[src/rtl/occupancy_tracker_if.sv]
// Handshake bundle between the direction FSM / display side and occupancy_tracker.
// master drives events and error clear; slave (the tracker) drives status and LEDs.
interface occupancy_tracker_if #(
  parameter int CNT_W = 3
);
  logic             s;
  logic             r;
  logic             err_clr;
  logic [CNT_W-1:0] count;
  logic             full;
  logic             empty;
  logic             err_ovf;
  logic             err_unf;
  logic [CNT_W-1:0] leds;

  modport master (
    output s, r, err_clr,
    input  count, full, empty, err_ovf, err_unf, leds
  );

  modport slave (
    input  s, r, err_clr,
    output count, full, empty, err_ovf, err_unf, leds
  );
endinterface

[src/rtl/occupancy_tracker.sv]
// Parking-lot occupancy counter with edge-detected entry/exit events and sticky errors.
// Define FULL_BLINK_EN to blink the LED display while the lot is full.
module occupancy_tracker #(
  parameter int CAPACITY   = 7,
  parameter int CNT_W      = 3,
  parameter int BLINK_HALF = 6000000
) (
  input logic                 clk,
  input logic                 rst,
  occupancy_tracker_if.slave  bus
);

  if (CAPACITY < 1 || CAPACITY > (2**CNT_W) - 1 || BLINK_HALF < 1) begin : g_bad_param
    $error("occupancy_tracker: illegal CAPACITY/CNT_W/BLINK_HALF combination");
  end

  localparam logic [CNT_W-1:0] CAP_VAL = CNT_W'(CAPACITY);

  logic             s_prev_reg;
  logic             r_prev_reg;
  logic [CNT_W-1:0] count_reg, count_next;
  logic             ovf_reg, ovf_next;
  logic             unf_reg, unf_next;
  logic             s_evt, r_evt;
  logic             full_w, empty_w;

  // Previous-value registers reset high so a level already present at release is not an event.
  assign s_evt   = bus.s & ~s_prev_reg;
  assign r_evt   = bus.r & ~r_prev_reg;
  assign full_w  = (count_reg == CAP_VAL);
  assign empty_w = (count_reg == '0);

  always_comb begin
    count_next = count_reg;
    ovf_next   = ovf_reg;
    unf_next   = unf_reg;
    if (bus.err_clr) begin
      ovf_next = 1'b0;
      unf_next = 1'b0;
    end
    // A new error is applied after the clear so a coincident set wins.
    if (s_evt && !r_evt) begin
      if (full_w) ovf_next   = 1'b1;
      else        count_next = count_reg + CNT_W'(1);
    end else if (r_evt && !s_evt) begin
      if (empty_w) unf_next   = 1'b1;
      else         count_next = count_reg - CNT_W'(1);
    end
  end

  always_ff @(posedge clk) begin
    if (rst) begin
      s_prev_reg <= 1'b1;
      r_prev_reg <= 1'b1;
      count_reg  <= '0;
      ovf_reg    <= 1'b0;
      unf_reg    <= 1'b0;
    end else begin
      s_prev_reg <= bus.s;
      r_prev_reg <= bus.r;
      count_reg  <= count_next;
      ovf_reg    <= ovf_next;
      unf_reg    <= unf_next;
    end
  end

  assign bus.count   = count_reg;
  assign bus.full    = full_w;
  assign bus.empty   = empty_w;
  assign bus.err_ovf = ovf_reg;
  assign bus.err_unf = unf_reg;

`ifdef FULL_BLINK_EN
  localparam int BLINK_W = (BLINK_HALF > 1) ? $clog2(BLINK_HALF) : 1;
  localparam logic [BLINK_W-1:0] BLINK_LAST = BLINK_W'(BLINK_HALF - 1);

  logic [BLINK_W-1:0] blink_cnt_reg;
  logic               phase_reg;

  always_ff @(posedge clk) begin
    if (rst) begin
      blink_cnt_reg <= '0;
      phase_reg     <= 1'b1;
    end else if (blink_cnt_reg == BLINK_LAST) begin
      blink_cnt_reg <= '0;
      phase_reg     <= ~phase_reg;
    end else begin
      blink_cnt_reg <= blink_cnt_reg + BLINK_W'(1);
    end
  end

  // Blank the display during the off phase only while the lot is full.
  for (genvar gi = 0; gi < CNT_W; gi++) begin : g_leds
    assign bus.leds[gi] = count_reg[gi] & (phase_reg | ~full_w);
  end
`else
  for (genvar gi = 0; gi < CNT_W; gi++) begin : g_leds
    assign bus.leds[gi] = count_reg[gi];
  end
`endif

endmodule

[src/flat_wrapper.sv]
// flat-port wrapper written by rule: the top's interface ports become plain ports
module occupancy_tracker_flat 
#(
  parameter int CAPACITY   = 7,
  parameter int CNT_W      = 3,
  parameter int BLINK_HALF = 6000000
)
  (clk, rst, bus_s, bus_r, bus_err_clr, bus_count, bus_full, bus_empty, bus_err_ovf, bus_err_unf, bus_leds);
  occupancy_tracker_if #(.CNT_W(CNT_W)) bus_i ();
  input logic clk;
  input logic rst;
  input wire logic [$bits(bus_i.s)-1:0] bus_s;
  input wire logic [$bits(bus_i.r)-1:0] bus_r;
  input wire logic [$bits(bus_i.err_clr)-1:0] bus_err_clr;
  output wire logic [$bits(bus_i.count)-1:0] bus_count;
  output wire logic [$bits(bus_i.full)-1:0] bus_full;
  output wire logic [$bits(bus_i.empty)-1:0] bus_empty;
  output wire logic [$bits(bus_i.err_ovf)-1:0] bus_err_ovf;
  output wire logic [$bits(bus_i.err_unf)-1:0] bus_err_unf;
  output wire logic [$bits(bus_i.leds)-1:0] bus_leds;
  assign bus_i.s = bus_s;
  assign bus_i.r = bus_r;
  assign bus_i.err_clr = bus_err_clr;
  assign bus_count = bus_i.count;
  assign bus_full = bus_i.full;
  assign bus_empty = bus_i.empty;
  assign bus_err_ovf = bus_i.err_ovf;
  assign bus_err_unf = bus_i.err_unf;
  assign bus_leds = bus_i.leds;
  occupancy_tracker #(.CAPACITY(CAPACITY), .CNT_W(CNT_W), .BLINK_HALF(BLINK_HALF)) u_core (.clk(clk), .rst(rst), .bus(bus_i));
endmodule
[config.mk]
export PLATFORM = asap7
export DESIGN_NAME = occupancy_tracker_flat
export DESIGN_NICKNAME = d
export VERILOG_FILES = /design/src/rtl/occupancy_tracker_if.sv /design/src/rtl/occupancy_tracker.sv /design/src/flat_wrapper.sv
export SDC_FILE = /design/constraint.sdc
export NUM_CORES = 1
export LEC_CHECK = 0
export BUFFER_PORTS_ARGS = -buffer_cell BUFx2_ASAP7_75t_R
export CAP_MARGIN = 20
export CORE_AREA = 2 2 6.1 6.3
export CORNER = TC
export CTS_CLUSTER_DIAMETER = 50
export CTS_CLUSTER_SIZE = 10
export DETAILED_ROUTE_END_ITERATION = 10
export DIE_AREA = 0 0 8.1 8.3
export PLACE_DENSITY = 0.57
export SYNTH_ARGS = -nofsm -noshare
export SYNTH_HDL_FRONTEND = slang
export SYNTH_SLANG_ARGS = --single-unit
[constraint.sdc]
# times in ps, capacitances in fF
create_clock -name clk -period 165 [get_ports clk]
set_input_delay 33 -clock clk [delete_from_list [all_inputs] [get_ports clk]]
set_output_delay 33 -clock clk [all_outputs]
set_load 2 [all_outputs]
==> metrics.txt, run 1 <==
status finished, violations left; failing checks negative setup slack; Sequential Power Share 44.2%; crit path kind register to primary output; Worst-Skew Late Latency 37 ps; WP data required 132 ps; Finished Cell Area 10.3 sq um; hold_sp rst; vias per cell 4.84; share of cells above drive strength 1 67.1%; Gate Count Post-Synth 46; cts bufs inserted 3; vias 528; Seq/Total Area, Yosys 36.1%; CTS tree built; Hold Path Depth 2; Buffers on Ports 14; HPWL Detailed 113 microns; initial DRC count 4; synthesis-stage register bit count 7; Root Buffer BUFx2; M2 WL 54 microns; Clock Power Share 36.2%; Remaining DRCs 0; final instance count without filler cells 109; initial core utilization 35.0%; P_sw 0.0000305 W; Pwr Density 11,700 mW/mm^2; Die H 8.30 microns; Pre-antenna DRT Iters 2; setup ws final -45.4 ps; Syn Nets 51; M3 routed WL 71 microns; Min-Delay Path Class primary input to register; max_cap viols 0; Worst Reg-to-Reg Cells 6; Leakage 13.3 nW; unrepaired setup endpoints after global routing yes; mapped cell area 5.66 sq um; routability congestion estimate 0.488; clock slew at reported path FFs 17 ps; GRT Resource Usage Total 2.77%; Max Fanout on Critical Path 5; Register Area 2.06 sq um; nets 85; Finished Core Util 63.7%; Post-DRT Antenna Nets 0; Slew Limit Fails 0; Tmin final 210 ps; sw frac 25.3%; vias in the first global route 500; CTS Buffer Depth 2; Comb pwr share 19.6%; Overflow after GRT 0; H-tree depth 1; Top Ports 15; largest net degree at the start of global routing 6; WP data arrival 177 ps; Internal 0.0000901 W; diode count 0; max reg flops 3; syn_area_per_cell 0.123 sq um; Final Cycle Share 128%; fillcell total 84; Setup crit start kind register; TritonCTS sink count 7; Hold Fails Final Rpt 0; Cell Rows 15; Clock Skew 2.47 ps; Least-Margin Pin Slew 47.9 ps; first-pass GRT wire length 233 microns; synthesis warning total 1; WL M4 13 microns; Worst Setup SP u_core.bus.count[0]; total power 0.000121 W; wirelength, routed 146 microns; DIE AREA 67.2 sq um; dpl cells 96; area of the multi-input gates 3.13 sq um; Peak Freq 4750 MHz; wire per inst 1.34 microns; Final Setup Violations 13; peak supply drop 3000 uV; area of placed instances 8.43 sq um; die width 8.10 microns; core area 16.2 sq um; RR Startpoint u_core.bus.count[2]; Slew headroom 85.0%; hold_ws 6.22 ps; Layout area overhead 82.2%; crit end category primary output; Cell variety after synth 23
==> cell type report <==
type / count / share of cell area, %
Timing Repair Buffer: 32 / 33.7
Inverter: 8 / 4.67
Tap cell: 30 / 8.49
Sequential cell: 7 / 19.9
Clock buffer: 4 / 2.83
Multi-Input combinational cell: 28 / 30.4
==> stage by stage <==
stage	setup WS, ps	TNS (ps)
3_5_place_dp	-17.9	-87.5
3_3_place_gp	-18.0	-86.4
5_1_grt	-49.3	-398
6_report	-45.4	-349
2_1_floorplan	-22.8	-74.7
4_1_cts	-45.6	-344
==> synth_stat cells <==
library cell	instances	area, sq um
AOI211x1	1	0.175
BUFx2	3	0.219
AND4x2	1	0.117
NAND2x1	3	0.262
AND3x1	2	0.175
AO32x1	2	0.233
OA21x2	1	0.102
INVx1	5	0.219
INVx2	1	0.0583
XNOR2x2	1	0.160
OR2x2	2	0.175
DFFHQNx1	7	2.04
AND5x1	1	0.117
AOI21x1	1	0.117
AO21x1	2	0.175
INVx3	1	0.0729
OA211x2	1	0.117
OA221x2	1	0.233
AND3x2	1	0.102
OR3x1	4	0.350
AND2x2	3	0.262
NOR2x1	1	0.0875
INVx4	1	0.0875
==> worst paths after layout <==
check                           slack [ps]                  end
worst max register to register         -31  u_core.bus.count[0]
worst max-delay path                   -45             bus_full
worst min register to register          75  u_core.bus.count[0]
worst min-delay path                     6  u_core.bus.count[0]
==> cell usage in the layout (no fill, tap or decap), drive strengths merged <==
cell    count
BUF        36
INV         8
DFFHQN      7
OR3         4
NAND2       3
AND2        3
AND3        3
AO32        2
OR2         2
AO21        2
OA221       1
XNOR2       1
AND5        1
AOI211      1
AOI21       1
OA211       1
AND4        1
NOR2        1
OA21        1
==> routing by layer <==
metal	vias to the layer above	GRT usage, %	part of all wire (%)
M7	-	0	0
M6	0	0	0
M5	0	1.12	4.1
M4	11	1.74	8.9
M3	23	5.71	49
M2	273	4.93	37
M1	221	-	-
==> power by group through the flow <==
stage | Clock, W | Sequential [W] | Combinational [W]
after CTS | 0.0000439 | 0.0000534 | 0.0000227
after detailed placement | 0 | 0.0000552 | 0.0000189
after floorplan | 0 | 0.0000552 | 0.00000987
after global placement | 0 | 0.0000552 | 0.0000189
after global routing | 0.0000456 | 0.0000533 | 0.0000246
final | 0.0000436 | 0.0000533 | 0.0000237
==> cell families after synthesis <==
group / Yosys count / synth area share, %
xor gates and xnor gates: 1 / 2.84
DFF: 7 / 36.1
and+or+nand+nor: 18 / 29.1
AOI/OAI and AO/OA: 9 / 20.4
buffers and inverters: 11 / 11.6
==> critical path, stage by stage, from the launching register on <==
cell      delay, ps
DFFHQNx2         74
OR3x1            38
INVx2            11
BUFx6f           17
==> repair_timing <==
action,CTS,global route
pin swaps,4,6
hold buffers,0,0
setup buffers,6,3
resized for setup,20,9
endpoints found under the hold margin,0,0
setup endpoints to repair,13,14
(Power assumes the default switching activity.)
==> run 2: changes to the inputs <==
--- a/config.mk
+++ b/config.mk
@@ -5,6 +5,7 @@
 export SDC_FILE = /design/constraint.sdc
 export NUM_CORES = 1
 export LEC_CHECK = 0
+export ABC_CLOCK_PERIOD_IN_PS = 190
 export BUFFER_PORTS_ARGS = -buffer_cell BUFx2_ASAP7_75t_R
 export CAP_MARGIN = 20
 export CORE_AREA = 2 2 6.1 6.3
@@ -17,3 +18,4 @@
 export SYNTH_ARGS = -nofsm -noshare
 export SYNTH_HDL_FRONTEND = slang
 export SYNTH_SLANG_ARGS = --single-unit
+export TNS_END_PERCENT = 5
==> constraint.sdc (replaced) <==
# times in ps, capacitances in fF
create_clock -name clk -period 190 [get_ports clk]
set_input_delay 38 -clock clk [delete_from_list [all_inputs] [get_ports clk]]
set_output_delay 38 -clock clk [all_outputs]
set_load 2 [all_outputs]
==> run 2 against run 1 <==
Largest power group unchanged. Clock-buffer cell count is the same. Non-clock buffer count shrank 12. Critical endpoint unchanged. The run still ends with negative setup slack unresolved. Sequential power shrank 13%. Hold slack gained 7.4 ps. Sequential cell count is the same. Worst setup slack gained 25 ps.
==> metrics.txt, run 2 (synthesis results as in run 1) <==
Peak Freq 4760 MHz; Critical Path, Cell by Cell OR3x1 -> INVx2 -> BUFx6f; Worst Reg-to-Reg Cells 5 (-1); vias per cell 4.69 (-3.2%); H-tree depth 1 (unchanged); CTS Buffer Depth 2 (unchanged); max reg flops 3 (unchanged); Layout area overhead 55.2%; Hold Fails Final Rpt 0 (unchanged); end point of the critical path bus_full; die width 8.10 microns (unchanged); vias 455 (-14%); Tmin final 210 ps; commonest non-fill, non-tap cell in the layout BUFx2; CP peak stage delay 68 ps (-6 ps); status finished, violations left; CP Depth 3 (unchanged); Least-Margin Pin Slew 49.2 ps (+1.34 ps); r2r endpoint u_core.bus.count[2]; Hold Path Depth 2 (unchanged); nets 73 (-14%); Worst R2R Setup Slack 3 ps (+34 ps); CP bufs+invs 2 (unchanged); largest net degree at the start of global routing 7 (+1); wire per inst 1.32 microns (-1.5%); Clock Skew 2.06 ps (-0.404 ps); crit path kind register to primary output; Max Fanout on Critical Path 4 (-1); Slew Limit Fails 0 (unchanged); total power 0.000101 W (-16%); max_cap viols 0 (unchanged); Post-DRT Antenna Nets 0 (unchanged); setup ws final -20.1 ps (+25.3 ps); peak supply drop 2800 uV (-6.6%); Pwr Density 11,500 mW/mm^2 (-1.9%); routability congestion estimate 0.489 (+0.27%); TritonCTS sink count 7 (unchanged); wirelength, routed 128 microns (-12%); Worst Setup SP u_core.bus.count[2]; most frequent cells in the layout BUFx2 (12), BUFx6f (6), BUFx3 (6), DFFHQNx1 (6), INVx1 (5); GRT Resource Usage Total 2.58% (-0.19 points); HPWL Detailed 106 microns (-6.3%); Setup crit start kind register; area of placed instances 7.83 sq um (-7.1%); vias in the first global route 493 (-1.4%); CP max-delay cell DFFHQNx1; Finished Cell Area 8.78 sq um (-15%); Cell Rows 15 (unchanged); Die H 8.30 microns (unchanged); initial core utilization 35.0% (unchanged); Overflow after GRT 0 (unchanged); Final Cycle Share 111%; diode count 0 (unchanged); cts bufs inserted 3 (unchanged); Place WS -0.646 ps (+17.2 ps); Root Buffer BUFx2; share of cells above drive strength 1 59.7% (-7.4 points); Buffers on Ports 14 (unchanged); WP data arrival 172 ps (-5 ps); Worst-Skew Late Latency 38 ps (about the same); clock slew at reported path FFs 16 ps (about the same); Remaining DRCs 0 (unchanged); DIE AREA 67.2 sq um (unchanged); CTS tree built; initial DRC count 8 (+4); RR Startpoint u_core.bus.count[0]; Pre-antenna DRT Iters 2 (unchanged); Final Setup Violations 8 (-5); Slew headroom 84.6% (-0.42 points); failing checks negative setup slack; WP data required 152 ps (+20 ps); first-pass GRT wire length 214 microns (-8.2%); # hold bufs at CTS 0 (unchanged); Min-Delay Path Class primary input to register; Leakage 9.64 nW (-27%); crit end category primary output; crit-path leading delay family flip-flops; unrepaired setup endpoints after global routing yes; core area 16.2 sq um (unchanged); Top Ports 15 (unchanged)
## run 2: how the worst min path moves through the flow
stage	start	endpoint	slack (ps)
floorplan	rst	u_core.bus.count[0]	33
global placement	rst	u_core.bus.count[0]	56
detailed placement	rst	u_core.bus.count[0]	57
CTS	rst	u_core.bus.count[0]	13
global route	rst	u_core.bus.count[0]	11
finish	rst	u_core.bus.count[0]	14
## run 2: repair_timing
item,CTS,global route
gates resized for setup,12,2
setup buffers,3,0
pin swaps,1,2
cloned,0,0
endpoints found under the setup margin,9,10
## run 2: metrics by stage
step	hold slack [ps]	setup TNS (ps)	utilization [%]	cells
CTS	13.3	-87.3	53.8	97
floorplan	32.7	-0.568	-	46
detailed placement	57.2	-0.646	48.4	90
finish	13.6	-81.8	54.2	97
global placement	56.5	0	48.4	90
global route	10.8	-132	54.2	97
## run 2: per-layer routing
metal / vias up / track usage [%] / wire [microns]
M7: - / 0 / 0
M6: 0 / 0 / 0
M5: 0 / 1.06 / 6
M4: 13 / 2.22 / 15
M3: 22 / 5.25 / 62
M2: 223 / 4.15 / 43
M1: 197 / - / -
## run 2: worst reg2reg max path: cells and delay by family (launching register included)
kind	cells	stage delay, ps
compound gates	1	35
flops	1	65
simple gates	2	51
buf+inv	2	32
## run 2: area by class of cell
| type | count | area, sq um |
|---|---|---|
| well taps | 30 | 0.875 |
| fillers | 102 | 7.41 |
| repair buffers | 20 | 1.98 |
| multi-input cells | 28 | 3.13 |
| inverters | 8 | 0.437 |
| clock buffers | 4 | 0.292 |
| flip-flops and latches | 7 | 2.06 |
## run 2: report_power, final
part	leakage (nW)	switching, W	internal, W	total (W)
clock network	0.273	0.0000169	0.0000212	0.0000380
logic	7.76	0.00000774	0.00000875	0.0000165
registers	1.60	0.00000107	0.0000451	0.0000462
==> run 3: changes to the inputs <==
--- a/config.mk
+++ b/config.mk
@@ -5,16 +5,16 @@
 export SDC_FILE = /design/constraint.sdc
 export NUM_CORES = 1
 export LEC_CHECK = 0
-export ABC_CLOCK_PERIOD_IN_PS = 190
+export ABC_CLOCK_PERIOD_IN_PS = 200
 export BUFFER_PORTS_ARGS = -buffer_cell BUFx2_ASAP7_75t_R
 export CAP_MARGIN = 20
-export CORE_AREA = 2 2 6.1 6.3
+export CORE_AREA = 1.5 1.5 5.6 5.8
 export CORNER = TC
 export CTS_CLUSTER_DIAMETER = 50
 export CTS_CLUSTER_SIZE = 10
 export DETAILED_ROUTE_END_ITERATION = 10
-export DIE_AREA = 0 0 8.1 8.3
-export PLACE_DENSITY = 0.57
+export DIE_AREA = 0 0 7.1 7.3
+export PLACE_DENSITY = 0.55
 export SYNTH_ARGS = -nofsm -noshare
 export SYNTH_HDL_FRONTEND = slang
 export SYNTH_SLANG_ARGS = --single-unit
==> constraint.sdc (replaced) <==
# times in ps, capacitances in fF
create_clock -name clk -period 200 [get_ports clk]
set_input_delay 40 -clock clk [delete_from_list [all_inputs] [get_ports clk]]
set_output_delay 40 -clock clk [all_outputs]
set_load 2 [all_outputs]
==> run 3 against run 2 <==
The run still ends with negative setup slack unresolved. Via count increased by 2.6%. Clock-buffer cell count stayed put. Power down 6.1%. Cell area decreased by 2.7%. Sequential power is 5.0% lower. Non-clock buffer count unchanged. Worst setup slack improved by 9.8 ps. Global-route usage grew 0.59 points. Utilization down 2.1 points. Register-to-register slack gained 5 ps. Largest cell class unchanged. Highest routed layer unchanged.
==> metrics.txt, run 3 (synthesis results as in run 1) <==
CTS tree built; max_cap viols 0 (unchanged); hold_ws 13.4 ps (-0.253 ps); Peak Freq 4750 MHz; initial core utilization 34.5% (-0.46 points); dpl cells 90 (unchanged); Hold Path Depth 2 (unchanged); peak supply drop 2380 uV (-15%); Clock Skew 1.77 ps (-0.297 ps); Buffers on Ports 14 (unchanged); crit path kind register to primary output; WP data required 160 ps (+8 ps); final instance count without filler cells 97 (unchanged); Die H 7.30 microns (-12%); cts bufs inserted 3 (unchanged); Min-Delay Path Class primary input to register; unrepaired setup endpoints after global routing yes; routability congestion estimate 0.475 (-3.0%); die width 7.10 microns (-12%); Slew Limit Fails 0 (unchanged); Final Cycle Share 105%; Root Buffer BUFx2; Final Setup Violations 4 (-4); commonest non-fill, non-tap cell in the layout BUFx2; vias per cell 4.81 (+2.6%); RR Startpoint u_core.bus.count[2]; setup ws final -10.3 ps (+9.82 ps); initial DRC count 7 (-1); hold-critical path endpoint u_core.bus.count[0]; core area 16.4 sq um (+1.4%); Worst Setup SP u_core.bus.count[0]; Worst Reg-to-Reg Cells 5 (unchanged); HPWL Detailed 96.2 microns (-9.5%); Place WS 9.81 ps (+10.5 ps); share of cells above drive strength 1 58.2% (-1.5 points); Leakage 9.43 nW (-2.2%); Remaining DRCs 0 (unchanged); H-tree depth 1 (unchanged); Worst R2R Setup Slack 9 ps (+5 ps); GRT Resource Usage Total 3.17% (+0.59 points); status finished, violations left; vias in the first global route 461 (-6.5%); r2r endpoint u_core.bus.count[1]; Pre-antenna DRT Iters 4 (+2); WP data arrival 170 ps (-2 ps); Layout area overhead 51.0%; max reg flops 3 (unchanged); Top Ports 15 (unchanged); Tmin final 210 ps; TritonCTS sink count 7 (unchanged); Post-DRT Antenna Nets 0 (unchanged); area of placed instances 7.60 sq um (-3.0%); Hold Fails Final Rpt 0 (unchanged); clock slew at reported path FFs 15 ps (about the same); wire per inst 1.25 microns (-5.5%); largest net degree at the start of global routing 7 (unchanged); nets 73 (unchanged); first-pass GRT wire length 194 microns (-9.3%); Worst-Skew Late Latency 38 ps (about the same); Setup crit start kind register; Max Fanout on Critical Path 4 (unchanged); Cell Rows 15 (unchanged); crit end category primary output; DIE AREA 51.8 sq um (-23%); failing checks negative setup slack; vias 467 (+2.6%); Slew headroom 85.0% (+0.39 points); hold_sp rst; diode count 0 (unchanged); CTS Buffer Depth 2 (unchanged); # hold bufs at CTS 0 (unchanged); Finished Cell Area 8.54 sq um (-2.7%); Pwr Density 11,100 mW/mm^2 (-3.5%); most frequent cells in the layout BUFx2 (12), BUFx3 (7), DFFHQNx1 (6); Overflow after GRT 0 (unchanged); Least-Margin Pin Slew 48.0 ps (-1.25 ps); wirelength, routed 121 microns (-5.5%)
run 3: repair_timing:
action / 4_1_cts / 5_1_grt
setup buffers: 2 / 1
setup endpoints to repair: 6 / 8
gates resized for setup: 9 / 5
pin swaps: 1 / 2
run 3: critical path, stage by stage (launching register included):
cell	delay (ps)
DFFHQNx2	68
OR3x1	36
INVx2	11
BUFx6f	17
run 3: worst max path at each step:
stage	depth (start not counted)	slack, ps	end
after detailed placement	3	10	u_core.bus.count[1]
after global routing	3	-17	bus_full
final	3	-10	bus_full
after floorplan	4	9	u_core.bus.count[1]
after CTS	3	-12	bus_full
after global placement	5	10	u_core.bus.count[1]
run 3: final cells by class:
cell class | count | area, sq um
Fill cell | 105 | 7.86
Multi-Input combinational cell | 28 | 2.96
Sequential cell | 7 | 2.06
Timing Repair Buffer | 20 | 1.92
Tap cell | 30 | 0.875
Inverter | 8 | 0.437
Clock buffer | 4 | 0.292
run 3: per-stage QoR:
stage | total power [W] | utilization, % | TNS, ps
finish | 0.0000946 | 52.1 | -14.7
global route | 0.0000979 | 52.1 | -51.9
CTS | 0.0000949 | 50.7 | -19.0
detailed placement | 0.0000584 | 46.3 | 0
global placement | 0.0000585 | 46.3 | 0
floorplan | 0.0000535 | - | 0
run 3: power breakdown:
part           switching, W  internal (W)  leakage [nW]
Combinational    0.00000702    0.00000778          7.55
Sequential       0.00000102     0.0000429          1.60
Clock             0.0000158     0.0000201         0.273
Total             0.0000239     0.0000708          9.43
run 3: layer usage:
layer | global-route usage, % | wire length, microns
M2 | 6.03 | 48
M3 | 4.98 | 49
M4 | 1.54 | 11
M5 | 3.39 | 12
M6 | 0 | 0
M7 | 0 | 0
